==> src/rtl/sad_pkg.sv <==
// Shared constants and FSM state type for the SAD block-compare slice.
package sad_pkg;

  localparam int unsigned N_PIX  = 256;
  localparam int unsigned PIX_W  = 8;
  localparam int unsigned ADDR_W = 9;
  localparam int unsigned SAD_W  = 16;

  typedef enum logic [1:0] {
    IDLE,
    READ,
    DRAIN,
    DONE
  } state_t;

endpackage

==> src/rtl/sad_absacc.sv <==
// Valid pipe plus |a-b| accumulator; one-cycle memory latency is absorbed by the valid register.
module sad_absacc #(
  parameter int unsigned PIX_W = 8,
  parameter int unsigned SAD_W = 16
) (
  input  logic             clk,
  input  logic             rst,
  input  logic             clr,
  input  logic             en,
  input  logic [PIX_W-1:0] pix_a,
  input  logic [PIX_W-1:0] pix_b,
  output logic [SAD_W-1:0] sad
);

  logic             vld;
  logic [PIX_W:0]   diff;

  always_comb begin
    if (pix_a >= pix_b) diff = {1'b0, pix_a} - {1'b0, pix_b};
    else                diff = {1'b0, pix_b} - {1'b0, pix_a};
  end

  always_ff @(posedge clk or posedge rst) begin
    if (rst) begin
      vld <= 1'b0;
      sad <= '0;
    end else if (clr) begin
      vld <= 1'b0;
      sad <= '0;
    end else begin
      vld <= en;
      if (vld) sad <= sad + SAD_W'(diff);
    end
  end

endmodule

==> src/rtl/sad_ctrl.sv <==
// SAD run sequencer: issues N_PIX read indices, drains the last pixel pair, pulses done.
module sad_ctrl #(
  parameter int unsigned N_PIX  = sad_pkg::N_PIX,
  parameter int unsigned PIX_W  = sad_pkg::PIX_W,
  parameter int unsigned ADDR_W = sad_pkg::ADDR_W,
  parameter int unsigned SAD_W  = sad_pkg::SAD_W
) (
  input  logic              clk,
  input  logic              rst,
  input  logic              start,
  input  logic              abort,
  output logic              rd_en,
  output logic [ADDR_W-1:0] addr,
  input  logic [PIX_W-1:0]  pix_a,
  input  logic [PIX_W-1:0]  pix_b,
  output logic              busy,
  output logic              done,
  output logic [SAD_W-1:0]  sad
);

  import sad_pkg::*;

  localparam logic [ADDR_W-1:0] LAST = ADDR_W'(N_PIX - 1);

  state_t state;
  logic   clr;

  // Accumulator is cleared both on an accepted start and on an abort of a live run.
  always_comb begin
    clr = 1'b0;
    if (state == IDLE && start) clr = 1'b1;
    if (abort && (state == READ || state == DRAIN)) clr = 1'b1;
  end

  always_ff @(posedge clk or posedge rst) begin
    if (rst) begin
      state <= IDLE;
      addr  <= '0;
      rd_en <= 1'b0;
      busy  <= 1'b0;
      done  <= 1'b0;
    end else begin
      done <= 1'b0;
      unique case (state)
        IDLE: begin
          if (start) begin
            state <= READ;
            addr  <= '0;
            rd_en <= 1'b1;
            busy  <= 1'b1;
          end
        end
        READ: begin
          if (abort) begin
            state <= IDLE;
            addr  <= '0;
            rd_en <= 1'b0;
            busy  <= 1'b0;
          end else if (addr == LAST) begin
            state <= DRAIN;
            addr  <= '0;
            rd_en <= 1'b0;
          end else begin
            addr <= addr + 1'b1;
          end
        end
        DRAIN: begin
          busy <= 1'b0;
          if (abort) begin
            state <= IDLE;
          end else begin
            state <= DONE;
            done  <= 1'b1;
          end
        end
        DONE: begin
          state <= IDLE;
        end
        default: begin
          state <= IDLE;
        end
      endcase
    end
  end

  sad_absacc #(
    .PIX_W(PIX_W),
    .SAD_W(SAD_W)
  ) u_absacc (
    .clk  (clk),
    .rst  (rst),
    .clr  (clr),
    .en   (rd_en),
    .pix_a(pix_a),
    .pix_b(pix_b),
    .sad  (sad)
  );

endmodule

==> config.mk <==
export PLATFORM = asap7
export DESIGN_NAME = sad_ctrl
export DESIGN_NICKNAME = d
export VERILOG_FILES = /design/src/rtl/sad_pkg.sv /design/src/rtl/sad_absacc.sv /design/src/rtl/sad_ctrl.sv
export SDC_FILE = /design/constraint.sdc
export NUM_CORES = 1
export LEC_CHECK = 0
export ABC_AREA = 0
export BUFFER_PORTS_ARGS = -buffer_cell BUFx2_ASAP7_75t_R
export CAP_MARGIN = 30
export CORE_MARGIN = 1
export CORE_UTILIZATION = 41
export CORNER = BC
export CTS_CLUSTER_DIAMETER = 5
export DETAILED_ROUTE_END_ITERATION = 8
export PLACE_DENSITY = 0.73
export SLEW_MARGIN = 20
export SYNTH_ARGS = -nofsm -noshare
export SYNTH_HDL_FRONTEND = slang
export SYNTH_HIERARCHICAL = 1
export SYNTH_MINIMUM_KEEP_SIZE = 0
export SYNTH_SLANG_ARGS = --single-unit
==> constraint.sdc <==
# times in ps, capacitances in fF
create_clock -name clk -period 490 [get_ports clk]
set_input_delay 98 -clock clk [delete_from_list [all_inputs] [get_ports clk]]
set_output_delay 98 -clock clk [all_outputs]
set_load 1 [all_outputs]
==> asap7_excerpts/config.mk <==
# From asap7/config.mk (excerpt)
# The design's config.mk overrides what is set with ?=.
export DONT_USE_CELLS          = *x1p*_ASAP7* *xp*_ASAP7*
export DONT_USE_CELLS          += SDF* ICG*
export IO_PLACER_H             ?= M4
export IO_PLACER_V             ?= M5
export MIN_ROUTING_LAYER       ?= M2
export MIN_CLK_ROUTING_LAYER   ?= M4
export MAX_ROUTING_LAYER       ?= M7
==> asap7_excerpts/tech.lef <==
# From asap7/lef/asap7_tech_1x_201209.lef (excerpt)
LAYER M2
  TYPE ROUTING ;
  DIRECTION HORIZONTAL ;
  WIDTH 0.018 ;
  PITCH 0.045 0.036 ;
END M2
LAYER M3
  TYPE ROUTING ;
  DIRECTION VERTICAL ;
  PITCH 0.036 ;
  WIDTH 0.018 ;
END M3
LAYER M4
  TYPE ROUTING ;
  DIRECTION HORIZONTAL ;
  PITCH 0.048 ;
  WIDTH 0.024 ;
END M4
LAYER M5
  TYPE ROUTING ;
  DIRECTION VERTICAL ;
  PITCH 0.048 ;
  WIDTH 0.024 ;
END M5
LAYER M6
  TYPE ROUTING ;
  DIRECTION HORIZONTAL ;
  PITCH 0.064 ;
  WIDTH 0.032 ;
END M6
LAYER M7
  TYPE ROUTING ;
  DIRECTION VERTICAL ;
  PITCH 0.064 ;
  WIDTH 0.032 ;
  TYPE ROUTING ;
  DIRECTION VERTICAL ;
END M7
# From asap7/lef/asap7sc7p5t_28_R_1x_220121a.lef (excerpt)
SITE asap7sc7p5t
  CLASS CORE ;
  SIZE 0.054 BY 0.270 ;
END asap7sc7p5t
==> asap7_excerpts/setRC.tcl <==
# From asap7/setRC.tcl (excerpt)
# kohm/um and fF/um, for estimates until the routed wires are extracted.
set_layer_rc -layer M2 -resistance 4.62311E-02 -capacitance 1.84542E-01
set_layer_rc -layer M3 -resistance 3.63251E-02 -capacitance 1.53955E-01
set_layer_rc -layer M4 -resistance 2.03083E-02 -capacitance 1.89434E-01
set_layer_rc -layer M5 -resistance 1.93005E-02 -capacitance 1.71593E-01
set_layer_rc -layer M6 -resistance 1.18619E-02 -capacitance 1.76146E-01
set_layer_rc -layer M7 -resistance 1.25311E-02 -capacitance 1.47030E-01
set_wire_rc -signal -resistance 3.23151E-02 -capacitance 1.73323E-01
set_wire_rc -clock -resistance 5.13971E-02 -capacitance 1.44549E-01
==> asap7_excerpts/cells.lib <==
/* Excerpt of the cell library that the flow read, with its values unchanged. Cells: for some kinds
   of gate, the type with the most total area after synthesis of run 1. Some cells of the worst
   setup path after layout of run 1 are included. Some of that path's arcs have their delay table,
   in full. Of an arc's conditions, only those that set its delay on the path are kept. All files
   have the units and conditions of the first. Everything else is left out. */
/* asap7/lib/NLDM/asap7sc7p5t_AO_RVT_FF_nldm_211120.lib.gz */
library (asap7sc7p5t_AO_RVT_FF_nldm_211120) {
  delay_model : table_lookup;
  capacitive_load_unit (1,ff);
  leakage_power_unit : "1pW";
  time_unit : "1ps";
  voltage_unit : "1V";
  nom_temperature : 0;
  nom_voltage : 0.77;
  operating_conditions (PVT_0P77V_0C) {
    process : 1;
    temperature : 0;
    voltage : 0.77;
  }
  cell (AO21x1_ASAP7_75t_R) {
    area : 0.08748;
    leakage_power () {
      value : 82.0151;
    }
    pin (Y) {
      direction : output;
      function : "(A1 * A2) + (B)";
      max_capacitance : 46.08;
    }
    pin (A1) {
      direction : input;
      capacitance : 0.620008;
    }
    pin (A2) {
      direction : input;
      capacitance : 0.634173;
    }
    pin (B) {
      direction : input;
      capacitance : 0.634463;
    }
  }
}
/* asap7/lib/NLDM/asap7sc7p5t_INVBUF_RVT_FF_nldm_220122.lib.gz */
library (asap7sc7p5t_INVBUF_RVT_FF_nldm_211120) {
  lu_table_template (delay_template_7x7_x1) {
    variable_1 : input_net_transition;
    variable_2 : total_output_net_capacitance;
  }
  cell (BUFx3_ASAP7_75t_R) {
    area : 0.08748;
    pin (Y) {
      direction : output;
      function : "A";
      max_capacitance : 92.16;
      timing () {
        related_pin : "A";
        timing_sense : positive_unate;
        timing_type : combinational;
        cell_fall (delay_template_7x7_x1) {
          index_1 ("5, 10, 20, 40, 80, 160, 320");
          index_2 ("1.44, 2.88, 5.76, 11.52, 23.04, 46.08, 92.16");
          values ( \
            "12.1753, 13.7857, 16.5021, 21.2998, 30.376, 48.2728, 83.9723", \
            "13.7892, 15.4008, 18.1104, 22.91, 31.9999, 49.9048, 85.5989", \
            "16.8735, 18.4813, 21.196, 26.0084, 35.091, 52.977, 88.6855", \
            "21.4569, 23.1935, 26.0286, 30.9357, 40.0614, 57.9568, 93.6266", \
            "27.9178, 29.7985, 32.795, 37.8172, 47.0131, 64.9496, 100.498", \
            "36.7644, 38.8452, 42.1467, 47.4446, 56.6964, 74.5096, 110.114", \
            "49.6091, 51.953, 55.6697, 61.3955, 71.0156, 88.8578, 124.479" \
          );
        }
      }
    }
    pin (A) {
      direction : input;
      capacitance : 0.693513;
    }
  }
  cell (INVx1_ASAP7_75t_R) {
    area : 0.04374;
    leakage_power () {
      value : 32.6162;
    }
    pin (Y) {
      direction : output;
      function : "!A";
      max_capacitance : 46.08;
    }
    pin (A) {
      direction : input;
      capacitance : 0.683716;
    }
  }
}
/* asap7/lib/NLDM/asap7sc7p5t_OA_RVT_FF_nldm_211120.lib.gz */
library (asap7sc7p5t_OA_RVT_FF_nldm_211120) {
  lu_table_template (delay_template_7x7_x1) {
    variable_1 : input_net_transition;
    variable_2 : total_output_net_capacitance;
  }
  cell (OA22x2_ASAP7_75t_R) {
    area : 0.1458;
    pin (Y) {
      direction : output;
      function : "(A1 * B1) + (A1 * B2) + (A2 * B1) + (A2 * B2)";
      max_capacitance : 92.16;
      timing () {
        related_pin : "A1";
        timing_sense : positive_unate;
        timing_type : combinational;
        when : "(!A2 * B1 * !B2)";
        cell_fall (delay_template_7x7_x1) {
          index_1 ("5, 10, 20, 40, 80, 160, 320");
          index_2 ("1.44, 2.88, 5.76, 11.52, 23.04, 46.08, 92.16");
          values ( \
            "17.6499, 20.2643, 24.5375, 31.9212, 45.6152, 72.3904, 125.754", \
            "18.7075, 21.3172, 25.6336, 32.9958, 46.6657, 73.4515, 126.813", \
            "20.9276, 23.5338, 27.8138, 35.2065, 48.9141, 75.691, 129.052", \
            "24.5012, 27.1921, 31.5802, 39.074, 52.7957, 79.5894, 132.949", \
            "29.8842, 32.7122, 37.2484, 44.9047, 58.7504, 85.6189, 138.993", \
            "37.8073, 40.8689, 45.6837, 53.5907, 67.5937, 94.4927, 147.962", \
            "49.5583, 52.9615, 58.2492, 66.6359, 81.0033, 107.986, 161.443" \
          );
        }
      }
    }
    pin (A1) {
      direction : input;
      capacitance : 0.610814;
    }
    pin (A2) {
      direction : input;
      capacitance : 0.649591;
    }
    pin (B1) {
      direction : input;
      capacitance : 0.563203;
    }
    pin (B2) {
      direction : input;
      capacitance : 0.618206;
    }
  }
  cell (OAI21x1_ASAP7_75t_R) {
    area : 0.11664;
    leakage_power () {
      value : 91.5746;
    }
    pin (Y) {
      direction : output;
      function : "(!A1 * !A2) + (!B)";
      max_capacitance : 46.08;
    }
    pin (A1) {
      direction : input;
      capacitance : 1.23921;
    }
    pin (A2) {
      direction : input;
      capacitance : 1.07892;
    }
    pin (B) {
      direction : input;
      capacitance : 1.37889;
    }
  }
}
/* asap7/lib/NLDM/asap7sc7p5t_SIMPLE_RVT_FF_nldm_211120.lib.gz */
library (asap7sc7p5t_SIMPLE_RVT_FF_nldm_250407) {
  cell (AND2x2_ASAP7_75t_R) {
    area : 0.08748;
    cell_leakage_power : 91.3895;
    leakage_power () {
      value : 91.3895;
    }
    pin (Y) {
      direction : output;
      function : "(A * B)";
      max_capacitance : 92.16;
    }
    pin (A) {
      direction : input;
      capacitance : 0.565527;
    }
    pin (B) {
      direction : input;
      capacitance : 0.577011;
    }
  }
}
/* asap7/lib/NLDM/asap7sc7p5t_SEQ_RVT_FF_nldm_220123.lib */
library (asap7sc7p5t_SEQ_RVT_FF_nldm_220123) {
  cell (DFFASRHQNx1_ASAP7_75t_R) {
    area : 0.37908;
    leakage_power () {
      value : 190.671;
    }
    pin (QN) {
      direction : output;
      function : "IQN";
      max_capacitance : 46.08;
    }
    pin (CLK) {
      direction : input;
      capacitance : 0.503152;
    }
    pin (D) {
      direction : input;
      capacitance : 0.623429;
    }
    pin (RESETN) {
      direction : input;
      capacitance : 0.802909;
    }
    pin (SETN) {
      direction : input;
      capacitance : 1.16446;
    }
    ff (IQN,IQNN) {
      clear : "!SETN";
      clocked_on : "CLK";
      next_state : "!D";
      preset : "!RESETN";
    }
  }
}
After elaboration in Yosys (flattened, before gate mapping). Index checks and enable logic that the tools add are counted.

Logic and storage cells: 53. Bits of input ports: 20. Output and inout bits: 28. Bits in registers: 31.

Reductions and logical operators: 11. Add/subtract/negate cells: 4. Multiplexer cells: 23. Equality and inequality tests: 7. Magnitude comparators: 1.

Operators with widths (count): $mux 9 (4); $mux 16 (2); $pmux 9 s2 (1); $sub 8x8->9 (2); $add 16x9->16 (1); $add 9x1->9 const B (1); $eq 9x8->1 const B (1); $mux 1 (9); $ge 8x8->1 (1); $mux 2 (4); $pmux 2 s4 (1); $reduce_and 3->1 (2); $eq 2x2->1 const B (2); $ne 2x2->1 const B (2); $reduce_and 2->1 (2); $reduce_bool 2->1 (2); $ne 3x2->1 const B (1); $pmux 1 s3 (1); $reduce_bool 3->1 (1); $eq 2x1->1 const B (1); $logic_and 1x1->1 (2); $logic_not 2->1 (1); $pmux 1 s2 (1); $logic_or 1x1->1 (1).

Depth between registers and ports, before layout. Gate-level depths: netlist of run 1.

Word-level depth: 5. Mapped depth: 17. Gate-level depth less buffers: 16.

By module. The synthesis of run 1 kept the hierarchy.

By module, submodules not included: sad_absacc (times used 1, cells each 304, area each 37.383 µm², sequential area each 6.444 µm²); sad_ctrl (times used 1, cells each 79, area each 11.052 µm², sequential area each 5.307 µm²).

Worst setup path after synthesis of run 1. No wires, ideal clock.

Path type: input-to-reg. Start: input port pix_a[0]. End: register u_absacc.sad[13]. Arrival time: 430.9 ps. Stages: 17. Setup time: 14.6 ps. Buffers on the path: 1. Path slack: 44.5 ps. Data required time: 475.4 ps. Path through: INVx1 NAND2x1 INVx1 FAx1 INVx1 MAJx2 AOI211x1 OR3x1 BUFx6f AOI22x1 FAx1 MAJx2 OA211x2 OA211x2 OA211x2 XNOR2x1 AND2x4.

Longest elaborated chain between the ends: 5. Elaborated cells between the ends (all ways): 7. Those cells by class: 3 x add/sub; 1 x order compare; 3 x mux.

Ends and longest elaborated chain: from (decl) (RTL line sad_ctrl.sv:14) `input logic [PIX_W-1:0] pix_a,`; $sub 8x8->9, or another cell as far along (RTL line sad_absacc.sv:20) `else diff = {1'b0, pix_b} - {1'b0, pix_a};`; $mux 9 * (RTL line sad_absacc.sv:19) `if (pix_a >= pix_b) diff = {1'b0, pix_a} - {1'b0, pix_b};`; $add 16x9->16 * (RTL line sad_absacc.sv:32) `if (vld) sad <= sad + SAD_W'(diff);`; $mux 16 * (RTL line sad_absacc.sv:32); $mux 16 * (RTL line sad_absacc.sv:27) `end else if (clr) begin`; to (signal assigned) (RTL line sad_absacc.sv:32); to (decl) (RTL line sad_absacc.sv:12) `output logic [SAD_W-1:0] sad`.

Every way passes the cells marked *; elsewhere a longest branch is shown, timed or not. The select of a mux whose other input is x is not followed. A chain may end at the register's enable or synchronous reset.

Worst setup path in the final report of run 1.
Start: input port pix_a[0]. End: register u_absacc.sad[15].

The elaborated chain is that of the path after synthesis.

Use of the excerpt's cells after synthesis of run 1.
Cells by type: DFFASRHQNx1 (count 31, area 11.751 µm²); OAI21x1 (count 23, area 2.683 µm²); INVx1 (count 53, area 2.318 µm²); AND2x2 (count 26, area 2.274 µm²); AO21x1 (count 22, area 1.925 µm²); OA22x2 (count 2, area 0.292 µm²); BUFx3 (count 1, area 0.087 µm²); types not in the excerpt (40) (count 225, area 27.104 µm²); total (count 383, area 48.435 µm²).

Cell delays on the worst setup path of the routed design of run 1. With extracted wires. A load is pins plus wire; the timer also models wire resistance, so a delay can differ from the table's value at that load.

Path type: input-to-reg. Input arrival: 98.0 ps.

Arcs: BUFx2 (pins A -> Y, transitions fall -> fall, input wire delay 0.0 ps, input transition 0.1 ps, fanout 4, load 3.27 fF, arc delay 14.5 ps, output arrival 112.5 ps); INVx1 (pins A -> Y, transitions fall -> rise, input wire delay 0.1 ps, input transition 11.6 ps, fanout 3, load 3.05 fF, arc delay 13.5 ps, output arrival 126.1 ps); NAND2x1 (pins A -> Y, transitions rise -> fall, input wire delay 0.2 ps, input transition 21.1 ps, fanout 3, load 2.05 fF, arc delay 11.1 ps, output arrival 137.3 ps); INVx1 (pins A -> Y, transitions fall -> rise, input wire delay 0.1 ps, input transition 14.0 ps, fanout 1, load 1.68 fF, arc delay 10.5 ps, output arrival 148.0 ps); FAx1 (pins CI -> CON, transitions rise -> fall, input wire delay 0.1 ps, input transition 13.7 ps, fanout 3, load 2.58 fF, arc delay 21.3 ps, output arrival 169.4 ps); INVx1 (pins A -> Y, transitions fall -> rise, input wire delay 0.2 ps, input transition 34.3 ps, fanout 1, load 1.15 fF, arc delay 12.8 ps, output arrival 182.4 ps); MAJx2 (pins C -> Y, transitions rise -> rise, input wire delay 0.1 ps, input transition 15.3 ps, fanout 5, load 5.05 fF, arc delay 25.0 ps, output arrival 207.5 ps); AOI211x1 (pins A2 -> Y, transitions rise -> fall, input wire delay 0.2 ps, input transition 20.2 ps, fanout 3, load 3.26 fF, arc delay 26.4 ps, output arrival 234.1 ps); OR3x1 (pins C -> Y, transitions fall -> fall, input wire delay 0.3 ps, input transition 40.0 ps, fanout 2, load 2.32 fF, arc delay 30.1 ps, output arrival 264.5 ps); BUFx3 (pins A -> Y, transitions fall -> fall, input wire delay 0.2 ps, input transition 17.4 ps, fanout 9, load 9.71 fF, arc delay 23.3 ps, output arrival 288.0 ps); OA22x2 (pins A1 -> Y, transitions fall -> fall, input wire delay 0.9 ps, input transition 20.7 ps, fanout 2, load 3.12 fF, arc delay 23.8 ps, output arrival 312.7 ps); XNOR2x1 (pins B -> Y, transitions fall -> fall, input wire delay 0.5 ps, input transition 13.3 ps, fanout 2, load 2.52 fF, arc delay 19.5 ps, output arrival 332.7 ps); MAJx2 (pins B -> Y, transitions fall -> fall, input wire delay 0.3 ps, input transition 16.9 ps, fanout 2, load 1.33 fF, arc delay 23.8 ps, output arrival 356.7 ps); OA211x2 (pins B -> Y, transitions fall -> fall, input wire delay 0.1 ps, input transition 8.9 ps, fanout 6, load 6.37 fF, arc delay 34.8 ps, output arrival 391.5 ps); OA21x2 (pins A1 -> Y, transitions fall -> fall, input wire delay 0.7 ps, input transition 24.2 ps, fanout 2, load 1.44 fF, arc delay 20.9 ps, output arrival 413.2 ps); OR5x1 (pins C -> Y, transitions fall -> fall, input wire delay 0.1 ps, input transition 8.3 ps, fanout 1, load 1.49 fF, arc delay 33.7 ps, output arrival 447.0 ps); OAI21x1 (pins B -> Y, transitions fall -> rise, input wire delay 0.1 ps, input transition 15.7 ps, fanout 1, load 0.70 fF, arc delay 6.7 ps, output arrival 453.8 ps).

Arrival time: 453.9 ps. Data required time: 516.0 ps. Path slack: 62.2 ps.

==> results by group, run 1 <==
Die
  – Die area: about 170 sq um
  – Die span in x: roughly 13 um
  – Initial Util: a little over two fifths
  – IO Count: 48
  – Core area: 114 sq um
  – Die Y: between 10 and 15 um
  – FP Rows: 39

Timing
  – RSZ-0062 raised after global routing: no
  – Setup_tns: 0 ps
  – Final Skew: around 2.5 ps
  – Endpoints failing hold: 0
  – Final worst path period share: 87.3%
  – Fin. max-slew vios: 0
  – Worst-Margin Slew: around 110 ps
  – Max_slew headroom: between 60% and 70%
  – Final hold slack: about 43 ps
  – Max frequency: 2340 MHz
  – Tmin final: between 400 and 500 ps
  – Final Setup Violations: 0

Pwr
  – Psw: 170 uW
  – Leak: 0.0312 uW
  – Sw frac: about two fifths
  – Power Internal: 236 uW
  – Peak VDD IR: between 3 and 4 mV
  – Clock power share: 18.7%
  – Total Power: 406 uW
  – Pwr per Cell Area: ~7300 nW/um^2
  – Sequential share of power: 23.8%
  – Logic gate share of total power: 57.5%

Critical path
  – Kind of critical path: in -> reg
  – Worst Setup Start Kind: primary input
  – R2r setup slk: 159 ps
  – Crit end category: register
  – Arrival @ worst endpoint: 454 ps
  – Worst EP required: ~520 ps
  – Crit-path max FO: 9

Logic synthesis
  – Largest area contributor in the netlist: DFFASRHQNx1
  – Adder-cell area share of the yosys netlist: 4.24%
  – YS warnings: 33
  – Synth top area cells: DFFASRHQNx1 (24%), OAI21x1 (5.5%), INVx1 (4.8%), AND2x2 (4.7%), AO21x1 (4.0%)
  – Cell area after synthesis: between 40 and 50 sq um
  – Largest family of logic cells by synthesized area: compound AO/OA/AOI/OAI gates
  – Yosys reg bits: 31
  – Async SR Flop Fraction: 100%
  – Area share of and/or/nand/nor cells after synthesis: 26.6%
  – Top_reg_cell synth: DFFASRHQNx1
  – Syn Area/Cell: between 0.1 and 0.15 sq um
  – Yosys top cell area share: between 20% and 30%
  – Most common library cells after synthesis: INVx1 (53), DFFASRHQNx1 (31), AND2x2 (26)
  – Most common cell in the netlist: INVx1
  – Seq/Total Area, Yosys: between 20% and 30%
  – Netlist cell types: 47
  – Post-Synthesis Cells: 383
  – XOR/XNOR Fraction of Synth Area: 7.04%
  – Post-synthesis compound-gate area fraction: a little under a third

Drt
  – Via count: 3641
  – M3 wire len: 455 um
  – Post-DR vias/cell: 6.81
  – WL/cell: 1.66 um
  – DRT Wirelength: 889 um
  – WL M2: ~350 um
  – Number of remaining DRC errors: 0
  – M4 WL: between 60 and 70 um
  – ANT nets after route: 0
  – Initial DRC count: 68
  – Drt first pass iters: 3

Clocking
  – Worst-Skew Late Latency: approximately 40 ps
  – CTS Sinks: 31
  – Setup Buffers After CTS: 0
  – Post-CTS sizing: 0
  – Clock Path Buffers: 2
  – Worst-path clk slew: 16 ps
  – CTS tree: built
  – Hold buffer count at CTS: 0
  – Root buffer cell: BUFx4
  – H-tree levels: 2
  – Cts bufs inserted: 5

Status
  – Status: complete, no violations

Global routing
  – Largest net degree at the start of global routing: 18
  – First-pass GRT wire length: 1470 um
  – Overflow after GRT: 0
  – Number of global-route vias before repair: 3315
  – Gr usage total: 6.50%

Place
  – HPWL after detailed placement: about 740 um
  – Inst Count DP: 527
  – Post-DP Area: 54.3 sq um
  – GPL Wtd Cong: 0.564
  – I/O Buffers: 47

Worst hold path
  – Worst hold-check path type: reg -> reg

Cells and area
  – Post-Layout Cell Count: 535
  – Final layout net count: around 480
  – Post-route cell area: 55.2 sq um
  – Share of layout cells above drive strength 1: 38.5%
  – Diode count: 0
  – P&R area growth vs syn: 14.0%

Run
  – Max cap viols: 0
[critical path: stages]
cell and delay (ps):
BUFx2 14, INVx1 14, NAND2x1 11, INVx1 11, FAx1 21, INVx1 13, MAJx2 25, AOI211x1 26
OR3x1 30, BUFx3 23, OA22x2 24, XNOR2x1 19, MAJx2 24, OA211x2 35, OA21x2 21, OR5x1 34
OAI21x1 7
[state kept, by name, indices dropped and copies added, names as in the netlist]
name and count:
done 1, busy 1, state 2, rd_en 1, u_absacc/vld 1, addr 9, u_absacc/sad 16
[layout make-up]
| cell class | count | area, sq um |
|---|---|---|
| Fill cell | 598 | 58.5 |
| Multi-Input combinational cell | 284 | 32.9 |
| Sequential cell | 31 | 11.8 |
| Timing Repair Buffer | 49 | 3.60 |
| Inverter | 54 | 2.41 |
| Tap cell | 78 | 2.27 |
| Tie cell | 31 | 1.36 |
| Clock buffer | 7 | 0.816 |
| Clock inverter | 1 | 0.0875 |
[cells in the final DEF (no fill, tap or decap), types with 6 or more instances in the layout]
cell | synthesis | final
AND2x2 | 26 | 26
AND3x1 | 15 | 15
AND4x1 | 7 | 7
AO21x1 | 22 | 22
AOI21x1 | 10 | 10
BUFx2 | 6 | 48
DFFASRHQNx1 | 31 | 31
INVx1 | 53 | 53
MAJx2 | 11 | 11
NAND2x1 | 19 | 19
NOR2x1 | 11 | 11
NOR3x1 | 7 | 7
OA211x2 | 15 | 15
OA21x2 | 16 | 16
OAI21x1 | 23 | 23
OR3x1 | 14 | 14
OR4x1 | 7 | 7
TIEHIx1 | 2 | 31
XNOR2x2 | 12 | 12
XOR2x2 | 6 | 6
[through the flow]
stage	util, %	setup WS (ps)
CTS	48.6	63.7
finish	48.6	62.2
global route	48.6	53.3
global placement	47.8	29.3
detailed placement	47.8	23.1
floorplan	-	44.5
[routing by layer]
metal	share of wire (%)	track usage (%)
M7	0	0
M6	0	0
M5	2.1	1.45
M4	7.2	1.50
M3	51	13.8
M2	39	14.7
[power by group through the flow]
| stage | Combinational (uW) | Clock (uW) | Sequential, uW |
|---|---|---|---|
| floorplan | 209 | 0 | 93.8 |
| global placement | 231 | 0 | 98.2 |
| detailed placement | 233 | 0 | 98.0 |
| CTS | 234 | 76.6 | 96.7 |
| global route | 243 | 79.0 | 97.7 |
| finish | 233 | 76.0 | 96.5 |
[kinds of logic after synthesis]
kind of cell             after synthesis
buffers and inverters                 66
flip-flops                            31
AO/OA/AOI/OAI                        118
other                                  2
adder cells (fa/ha/maj)               14
XOR/XNOR                              21
AND/OR/NAND/NOR                      131
[path summary, 6_finish.rpt]
path / from / depth (start not counted) / to
worst max-delay path: pix_a[0] / 17 / u_absacc/sad[15]
worst min-delay path: addr[7] / 1 / addr[7]
worst max register to register: state[0] / 12 / u_absacc/sad[14]
worst min register to register: addr[7] / 1 / addr[7]
max in group asynchronous: rst / 2 / u_absacc/sad[11]
min in group asynchronous: rst / 2 / state[1]
(Power assumes the default switching activity.)
==> inputs of run 2 (changes only) <==
--- a/config.mk
+++ b/config.mk
@@ -11,6 +11,7 @@
 export CORE_MARGIN = 1
 export CORE_UTILIZATION = 41
 export CORNER = BC
+export CTS_BUF_LIST = BUFx4_ASAP7_75t_R BUFx8_ASAP7_75t_R
 export CTS_CLUSTER_DIAMETER = 5
 export DETAILED_ROUTE_END_ITERATION = 8
 export PLACE_DENSITY = 0.73
==> run 2 against run 1 <==
Non-clock buffer count unchanged. Sequential share of layout area is 0.056 points higher. Critical path depth is the same. Via count barely moved. Final cell count stayed put. Critical path type unchanged.
==> results by group, run 2 (synthesized netlist as in run 1, its figures left out) <==
Clocking
  – Hold buffer count at CTS: 0 (unchanged)
  – Setup Buffers After CTS: 0 (unchanged)
  – Worst-Skew Late Latency: 41 ps (was 40 ps)
  – Cts bufs inserted: 5 (unchanged)
  – Worst-path clk slew: 16 ps (about the same)
  – CTS tree: built (unchanged)
  – H-tree levels: 2 (unchanged)
  – Root buffer cell: BUFx4 (unchanged)
  – Post-CTS sizing: 0 (unchanged)
  – Clock Path Buffers: 2 (unchanged)
  – CTS Sinks: 31 (unchanged)

Drt
  – Post-DR vias/cell: 6.81 (about the same)
  – Drt first pass iters: 3 (unchanged)
  – Via count: 3644 (was 3641)
  – Number of remaining DRC errors: 0 (unchanged)
  – WL/cell: 1.65 um (was 1.66 um)
  – ANT nets after route: 0 (unchanged)
  – Initial DRC count: 71 (was 68)
  – DRT Wirelength: 884 um (was 889 um)

Cells and area
  – Largest reg by FF count: u_absacc/sad (unchanged)
  – Final layout net count: 479 (unchanged)
  – Diode count: 0 (unchanged)
  – Commonest non-fill, non-tap cell in the layout: INVx1 (unchanged)
  – Largest regs: u_absacc/sad: 16 flops, addr: 9 flops, state: 2 flops (unchanged)
  – P&R area growth vs syn: 13.7% (was 14.0%)
  – Share of layout cells above drive strength 1: 38.5% (unchanged)
  – Most frequent cells in the layout: INVx1 (53), BUFx2 (47), DFFASRHQNx1 (31), TIEHIx1 (31), AND2x2 (26) (was INVx1 (53), BUFx2 (48), DFFASRHQNx1 (31), TIEHIx1 (31), AND2x2 (26))
  – Max FFs per register: 16 (unchanged)

Pwr
  – Sequential share of power: 24.5% (was 23.8%)
  – Clock power share: 16.5% (was 18.7%)
  – Leak: 0.0311 uW (was 0.0312 uW)
  – Peak VDD IR: 3.00 mV (was 3.01 mV)
  – Logic gate share of total power: 59.1% (was 57.5%)
  – Power Internal: 225 uW (was 236 uW)
  – Sw frac: 42.9% (was 41.8%)
  – Pwr per Cell Area: 7150 nW/um^2 (was 7340 nW/um^2)
  – Psw: 169 uW (was 170 uW)

Critical path
  – Arrival @ worst endpoint: 453 ps (was 454 ps)
  – Cell count of the worst reg-to-reg path: 12 (unchanged)
  – Crit-path max FO: 9 (unchanged)
  – Worst Setup Start Kind: primary input (unchanged)
  – Kind of critical path: in -> reg (unchanged)
  – Worst EP required: 515 ps (was 516 ps)
  – R2r setup slk: 159 ps (about the same)
  – Crit end category: register (unchanged)
  – Reg2reg start: state[0] (unchanged)
  – R2R Path End: u_absacc/sad[14] (unchanged)

Status
  – Status: complete, no violations (unchanged)

Die
  – IO Count: 48 (unchanged)
  – Initial Util: 42.6% (unchanged)
  – FP Rows: 39 (unchanged)
  – Die area: 166 sq um (unchanged)
  – Die span in x: 12.9 um (unchanged)
  – Core area: 114 sq um (unchanged)
  – Die Y: 12.9 um (unchanged)

Place
  – I/O Buffers: 47 (unchanged)
  – HPWL after detailed placement: 745 um (unchanged)
  – GPL Wtd Cong: 0.564 (unchanged)

Timing
  – Final worst path period share: 87.3% (about the same)
  – Max frequency: 2340 MHz (about the same)
  – Final hold slack: 43.1 ps (was 43.0 ps)
  – Setup_tns: 0 ps (unchanged)
  – Final Setup Violations: 0 (unchanged)
  – Final Skew: 2.77 ps (was 2.54 ps)
  – Fin. max-slew vios: 0 (unchanged)
  – Tmin final: 428 ps (about the same)
  – RSZ-0062 raised after global routing: no (unchanged)
  – Endpoints failing hold: 0 (unchanged)
  – Max_slew headroom: 65.4% (was 65.2%)
  – Worst-Margin Slew: 111 ps (about the same)

Global routing
  – Overflow after GRT: 0 (unchanged)
  – Number of global-route vias before repair: 3319 (was 3315)
  – Largest net degree at the start of global routing: 18 (unchanged)
  – Gr usage total: 6.50% (about the same)
  – First-pass GRT wire length: 1470 um (about the same)

Run
  – Max cap viols: 0 (unchanged)

Worst hold path
  – WHS Endpoint: addr[7] (unchanged)
  – Worst hold-check path type: reg -> reg (unchanged)
  – Hold path depth: 1 (unchanged)
  – Hold_sp: addr[7] (unchanged)
-- run 2: changes by cell type in the layout (fill, tap and decap cells not counted) --
cell	previous run	this run
BUFx2	48	47
BUFx12	1	0
BUFx4	5	6
INVx2	0	1
-- run 2: through the flow --
step	utilization [%]	area [sq um]	cells	total power [uW]	setup WS, ps
floorplan	-	49.7	412	302	44.5
global route	48.4	55.1	535	409	53.1
CTS	48.4	55.1	535	396	63.7
global placement	47.8	54.3	527	329	29.3
detailed placement	47.8	54.3	527	331	23.1
finish	48.4	55.1	535	394	62.1
-- run 2: worst max-delay path, cell delays in order --
cell      delay (ps)
BUFx2             14
INVx1             14
NAND2x1           11
INVx1             11
FAx1              21
INVx1             13
MAJx2             25
AOI211x1          26
OR3x1             30
BUFx3             23
OA22x2            24
XNOR2x1           19
MAJx2             24
OA211x2           35
OA21x2            21
OR5x1             34
OAI21x1            7
-- run 2: area by class of cell --
class | instances | area [sq um]
Fill cell | 600 | 58.6
Clock buffer | 6 | 0.612
Multi-Input combinational cell | 284 | 32.9
Sequential cell | 31 | 11.8
Clock inverter | 2 | 0.146
Inverter | 54 | 2.41
Timing Repair Buffer | 49 | 3.60
Tie cell | 31 | 1.36
Tap cell | 78 | 2.27
-- run 2: per-layer routing --
layer	part of all wire (%)	wire length, um	global-route usage (%)	up-vias
M7	0	0	0	-
M6	0	0	0	0
M5	1.9	17	1.45	0
M4	7.1	63	1.50	25
M3	51	454	13.8	149
M2	39	349	14.7	2010
M1	-	-	-	1460
-- run 2: worst max path at each step --
stage | from | endpoint | slack [ps] | depth (start not counted)
final | pix_a[0] | u_absacc/sad[15] | 62 | 17
after detailed placement | pix_a[0] | u_absacc/sad[15] | 23 | 17
after floorplan | pix_a[0] | u_absacc/sad[13] | 45 | 17
after global routing | pix_a[0] | u_absacc/sad[15] | 53 | 17
after global placement | pix_a[0] | u_absacc/sad[15] | 29 | 17
after CTS | pix_a[0] | u_absacc/sad[15] | 64 | 17
-- run 2: power groups by stage --
stage               clock network, uW  logic [uW]  registers, uW
floorplan                           0         209           93.8
global placement                    0         231           98.2
detailed placement                  0         233           98.0
CTS                              65.8         234           96.7
global route                     68.1         243           97.7
finish                           64.9         233           96.5
==> inputs of run 3 (changes only) <==
--- a/config.mk
+++ b/config.mk
@@ -14,6 +14,7 @@
 export CTS_BUF_LIST = BUFx4_ASAP7_75t_R BUFx8_ASAP7_75t_R
 export CTS_CLUSTER_DIAMETER = 5
 export DETAILED_ROUTE_END_ITERATION = 8
+export GPL_TIMING_DRIVEN = 0
 export PLACE_DENSITY = 0.73
 export SLEW_MARGIN = 20
 export SYNTH_ARGS = -nofsm -noshare
==> run 3 against run 2 <==
Worst setup slack worse by 15 ps. Clock-buffer cell count unchanged. Global-route usage up 0.12 points. Critical endpoint is now u_absacc/sad[10]. Largest power group unchanged.
==> results by group, run 3 (synthesized netlist as in run 1, its figures left out) <==
Cells and area
  – Diode count: 0 (unchanged)
  – Fin util: 49.1% (was 48.4%)
  – Post-Layout Cell Count: 541 (was 535)
  – Most frequent cells in the layout: INVx1 (53), BUFx2 (49), DFFASRHQNx1 (31), TIEHIx1 (31), AND2x2 (26) (was INVx1 (53), BUFx2 (47), DFFASRHQNx1 (31), TIEHIx1 (31), AND2x2 (26))
  – P&R area growth vs syn: 15.4% (was 13.7%)
  – Share of layout cells above drive strength 1: 39.3% (was 38.5%)
  – Final layout net count: 485 (was 479)
  – Max FFs per register: 16 (unchanged)
  – Commonest non-fill, non-tap cell in the layout: INVx1 (unchanged)
  – Largest reg by FF count: u_absacc/sad (unchanged)
  – Largest regs: u_absacc/sad: 16 flops, addr: 9 flops, state: 2 flops (unchanged)
  – Fill cells: 614 (was 600)

Worst hold path
  – WHS Endpoint: addr[7] (unchanged)
  – Hold_sp: addr[7] (unchanged)
  – Worst hold-check path type: reg -> reg (unchanged)
  – Hold path depth: 1 (unchanged)

Critical path
  – Reg2reg start: state[0] (unchanged)
  – Crit path cell chain: BUFx2, INVx1, NAND2x1, INVx1, FAx1, INVx1, MAJx2, AOI211x1, OR3x1, BUFx6f, AOI22x1, FAx1, MAJx2, OA211x2, OA211x2, NOR2x1, OR5x1, AND3x2 (was BUFx2, INVx1, NAND2x1, INVx1, FAx1, INVx1, MAJx2, AOI211x1, OR3x1, BUFx3, OA22x2, XNOR2x1, MAJx2, OA211x2, OA21x2, OR5x1, OAI21x1)
  – Worst Setup Start Kind: primary input (unchanged)
  – CP peak stage delay: 30 ps (was 35 ps)
  – Crit path buf inv count: 5 (unchanged)
  – Worst EP required: 516 ps (was 515 ps)
  – Kind of critical path: in -> reg (unchanged)
  – Slowest stage cell on the critical path: MAJx2 (was OA211x2)
  – CP dominant cell by count: INVx1 (unchanged)
  – Critical Path Source: pix_a[0] (unchanged)
  – Crit-path max FO: 10 (was 9)
  – Crit end category: register (unchanged)
  – R2r setup slk: 165 ps (was 159 ps)
  – CP delay by family, top: adder cells (was compound AO/OA/AOI/OAI gates)
  – Cell count of the worst reg-to-reg path: 12 (unchanged)
  – Arrival @ worst endpoint: 469 ps (was 453 ps)
  – R2R Path End: u_absacc/sad[14] (unchanged)

Drt
  – WL/cell: 1.63 um (was 1.65 um)
  – Initial DRC count: 68 (was 71)
  – Post-DR vias/cell: 6.77 (was 6.81)
  – DRT Wirelength: 881 um (was 884 um)
  – Number of remaining DRC errors: 0 (unchanged)
  – Drt first pass iters: 3 (unchanged)
  – Via count: 3665 (was 3644)
  – ANT nets after route: 0 (unchanged)

Timing
  – Setup_tns: 0 ps (unchanged)
  – Max_slew headroom: 66.1% (was 65.4%)
  – Fin. max-slew vios: 0 (unchanged)
  – Worst-Margin Slew: 108 ps (was 111 ps)
  – Tmin final: 443 ps (was 428 ps)
  – Endpoints failing hold: 0 (unchanged)
  – Final Setup Violations: 0 (unchanged)
  – Final hold slack: 42.5 ps (was 43.1 ps)
  – Max frequency: 2260 MHz (was 2340 MHz)
  – Final worst path period share: 90.4% (was 87.3%)
  – RSZ-0062 raised after global routing: no (unchanged)
  – Final Skew: 2.34 ps (was 2.77 ps)

Clocking
  – Worst-path clk slew: 15 ps (was 16 ps)
  – Clock Path Buffers: 2 (unchanged)
  – CTS Sinks: 31 (unchanged)
  – Cts bufs inserted: 5 (unchanged)
  – Hold buffer count at CTS: 0 (unchanged)
  – H-tree levels: 2 (unchanged)
  – Post-CTS sizing: 0 (unchanged)
  – CTS tree: built (unchanged)
  – Worst-Skew Late Latency: 40 ps (was 41 ps)
  – Setup Buffers After CTS: 0 (unchanged)
  – Root buffer cell: BUFx4 (unchanged)

Place
  – GPL Wtd Cong: 0.542 (was 0.564)
  – Inst Count DP: 533 (was 527)
  – HPWL after detailed placement: 738 um (was 745 um)
  – I/O Buffers: 43 (was 47)

Die
  – Core area: 114 sq um (unchanged)
  – FP Rows: 39 (unchanged)
  – Initial Util: 42.6% (unchanged)
  – Die area: 166 sq um (unchanged)
  – Die span in x: 12.9 um (unchanged)
  – Die Y: 12.9 um (unchanged)
  – IO Count: 48 (unchanged)

Global routing
  – Largest net degree at the start of global routing: 18 (unchanged)
  – Gr usage total: 6.62% (was 6.50%)
  – Number of global-route vias before repair: 3458 (was 3319)
  – Overflow after GRT: 0 (unchanged)
  – First-pass GRT wire length: 1500 um (was 1470 um)

Pwr
  – Pwr per Cell Area: 7190 nW/um^2 (was 7150 nW/um^2)
  – Total Power: 402 uW (was 394 uW)
  – Leak: 0.0320 uW (was 0.0311 uW)
  – Peak VDD IR: 2.46 mV (was 3.00 mV)

Status
  – Status: complete, no violations (unchanged)

Run
  – Max cap viols: 0 (unchanged)
==> run 3: cell types whose count changed in the layout (fill, tap and decap cells not counted), sizes merged <==
cell and change:
BUF +6
==> run 3: power breakdown <==
group | total, uW | switching, uW | internal [uW]
combinational | 242 | 121 | 121
sequential | 94.5 | 15.4 | 79.0
clock | 65.4 | 34.2 | 31.3
total | 402 | 170 | 231
==> run 3: final cells by class <==
| class | count | area [sq um] | area share (%) |
|---|---|---|---|
| multi-input cells | 284 | 32.9 | 59.0 |
| repair buffers | 43 | 3.13 | 5.61 |
| inverters | 54 | 2.41 | 4.31 |
| well taps | 78 | 2.27 | 4.07 |
| plain buffers | 12 | 1.25 | 2.24 |
| tie cells | 31 | 1.36 | 2.43 |
| clock inverters | 2 | 0.146 | 0.261 |
| flip-flops and latches | 31 | 11.8 | 21.0 |
| clock buffers | 6 | 0.612 | 1.10 |
==> run 3: routing by layer <==
| metal | track usage (%) | wire (um) |
|---|---|---|
| M7 | 0 | 0 |
| M6 | 0 | 0 |
| M5 | 1.70 | 23 |
| M4 | 1.43 | 59 |
| M3 | 14.1 | 462 |
| M2 | 14.9 | 336 |
==> run 3: worst max-delay path by stage <==
stage / endpoint / slack [ps] / cells after the start
5_1_grt: u_absacc/sad[10] / 34 / 18
4_1_cts: u_absacc/sad[10] / 48 / 18
3_5_place_dp: u_absacc/sad[10] / 6 / 18
6_report: u_absacc/sad[10] / 47 / 18
2_1_floorplan: u_absacc/sad[13] / 45 / 17
3_3_place_gp: u_absacc/sad[10] / 9 / 18
==> run 3: stage by stage <==
step                      worst slack (ps)  instance area [sq um]
final                                 47.2                   55.9
after global routing                  34.1                   55.9
after CTS                             47.6                   55.9
after detailed placement              6.40                   55.1
after global placement                8.80                   55.1
after floorplan                       44.5                   49.7
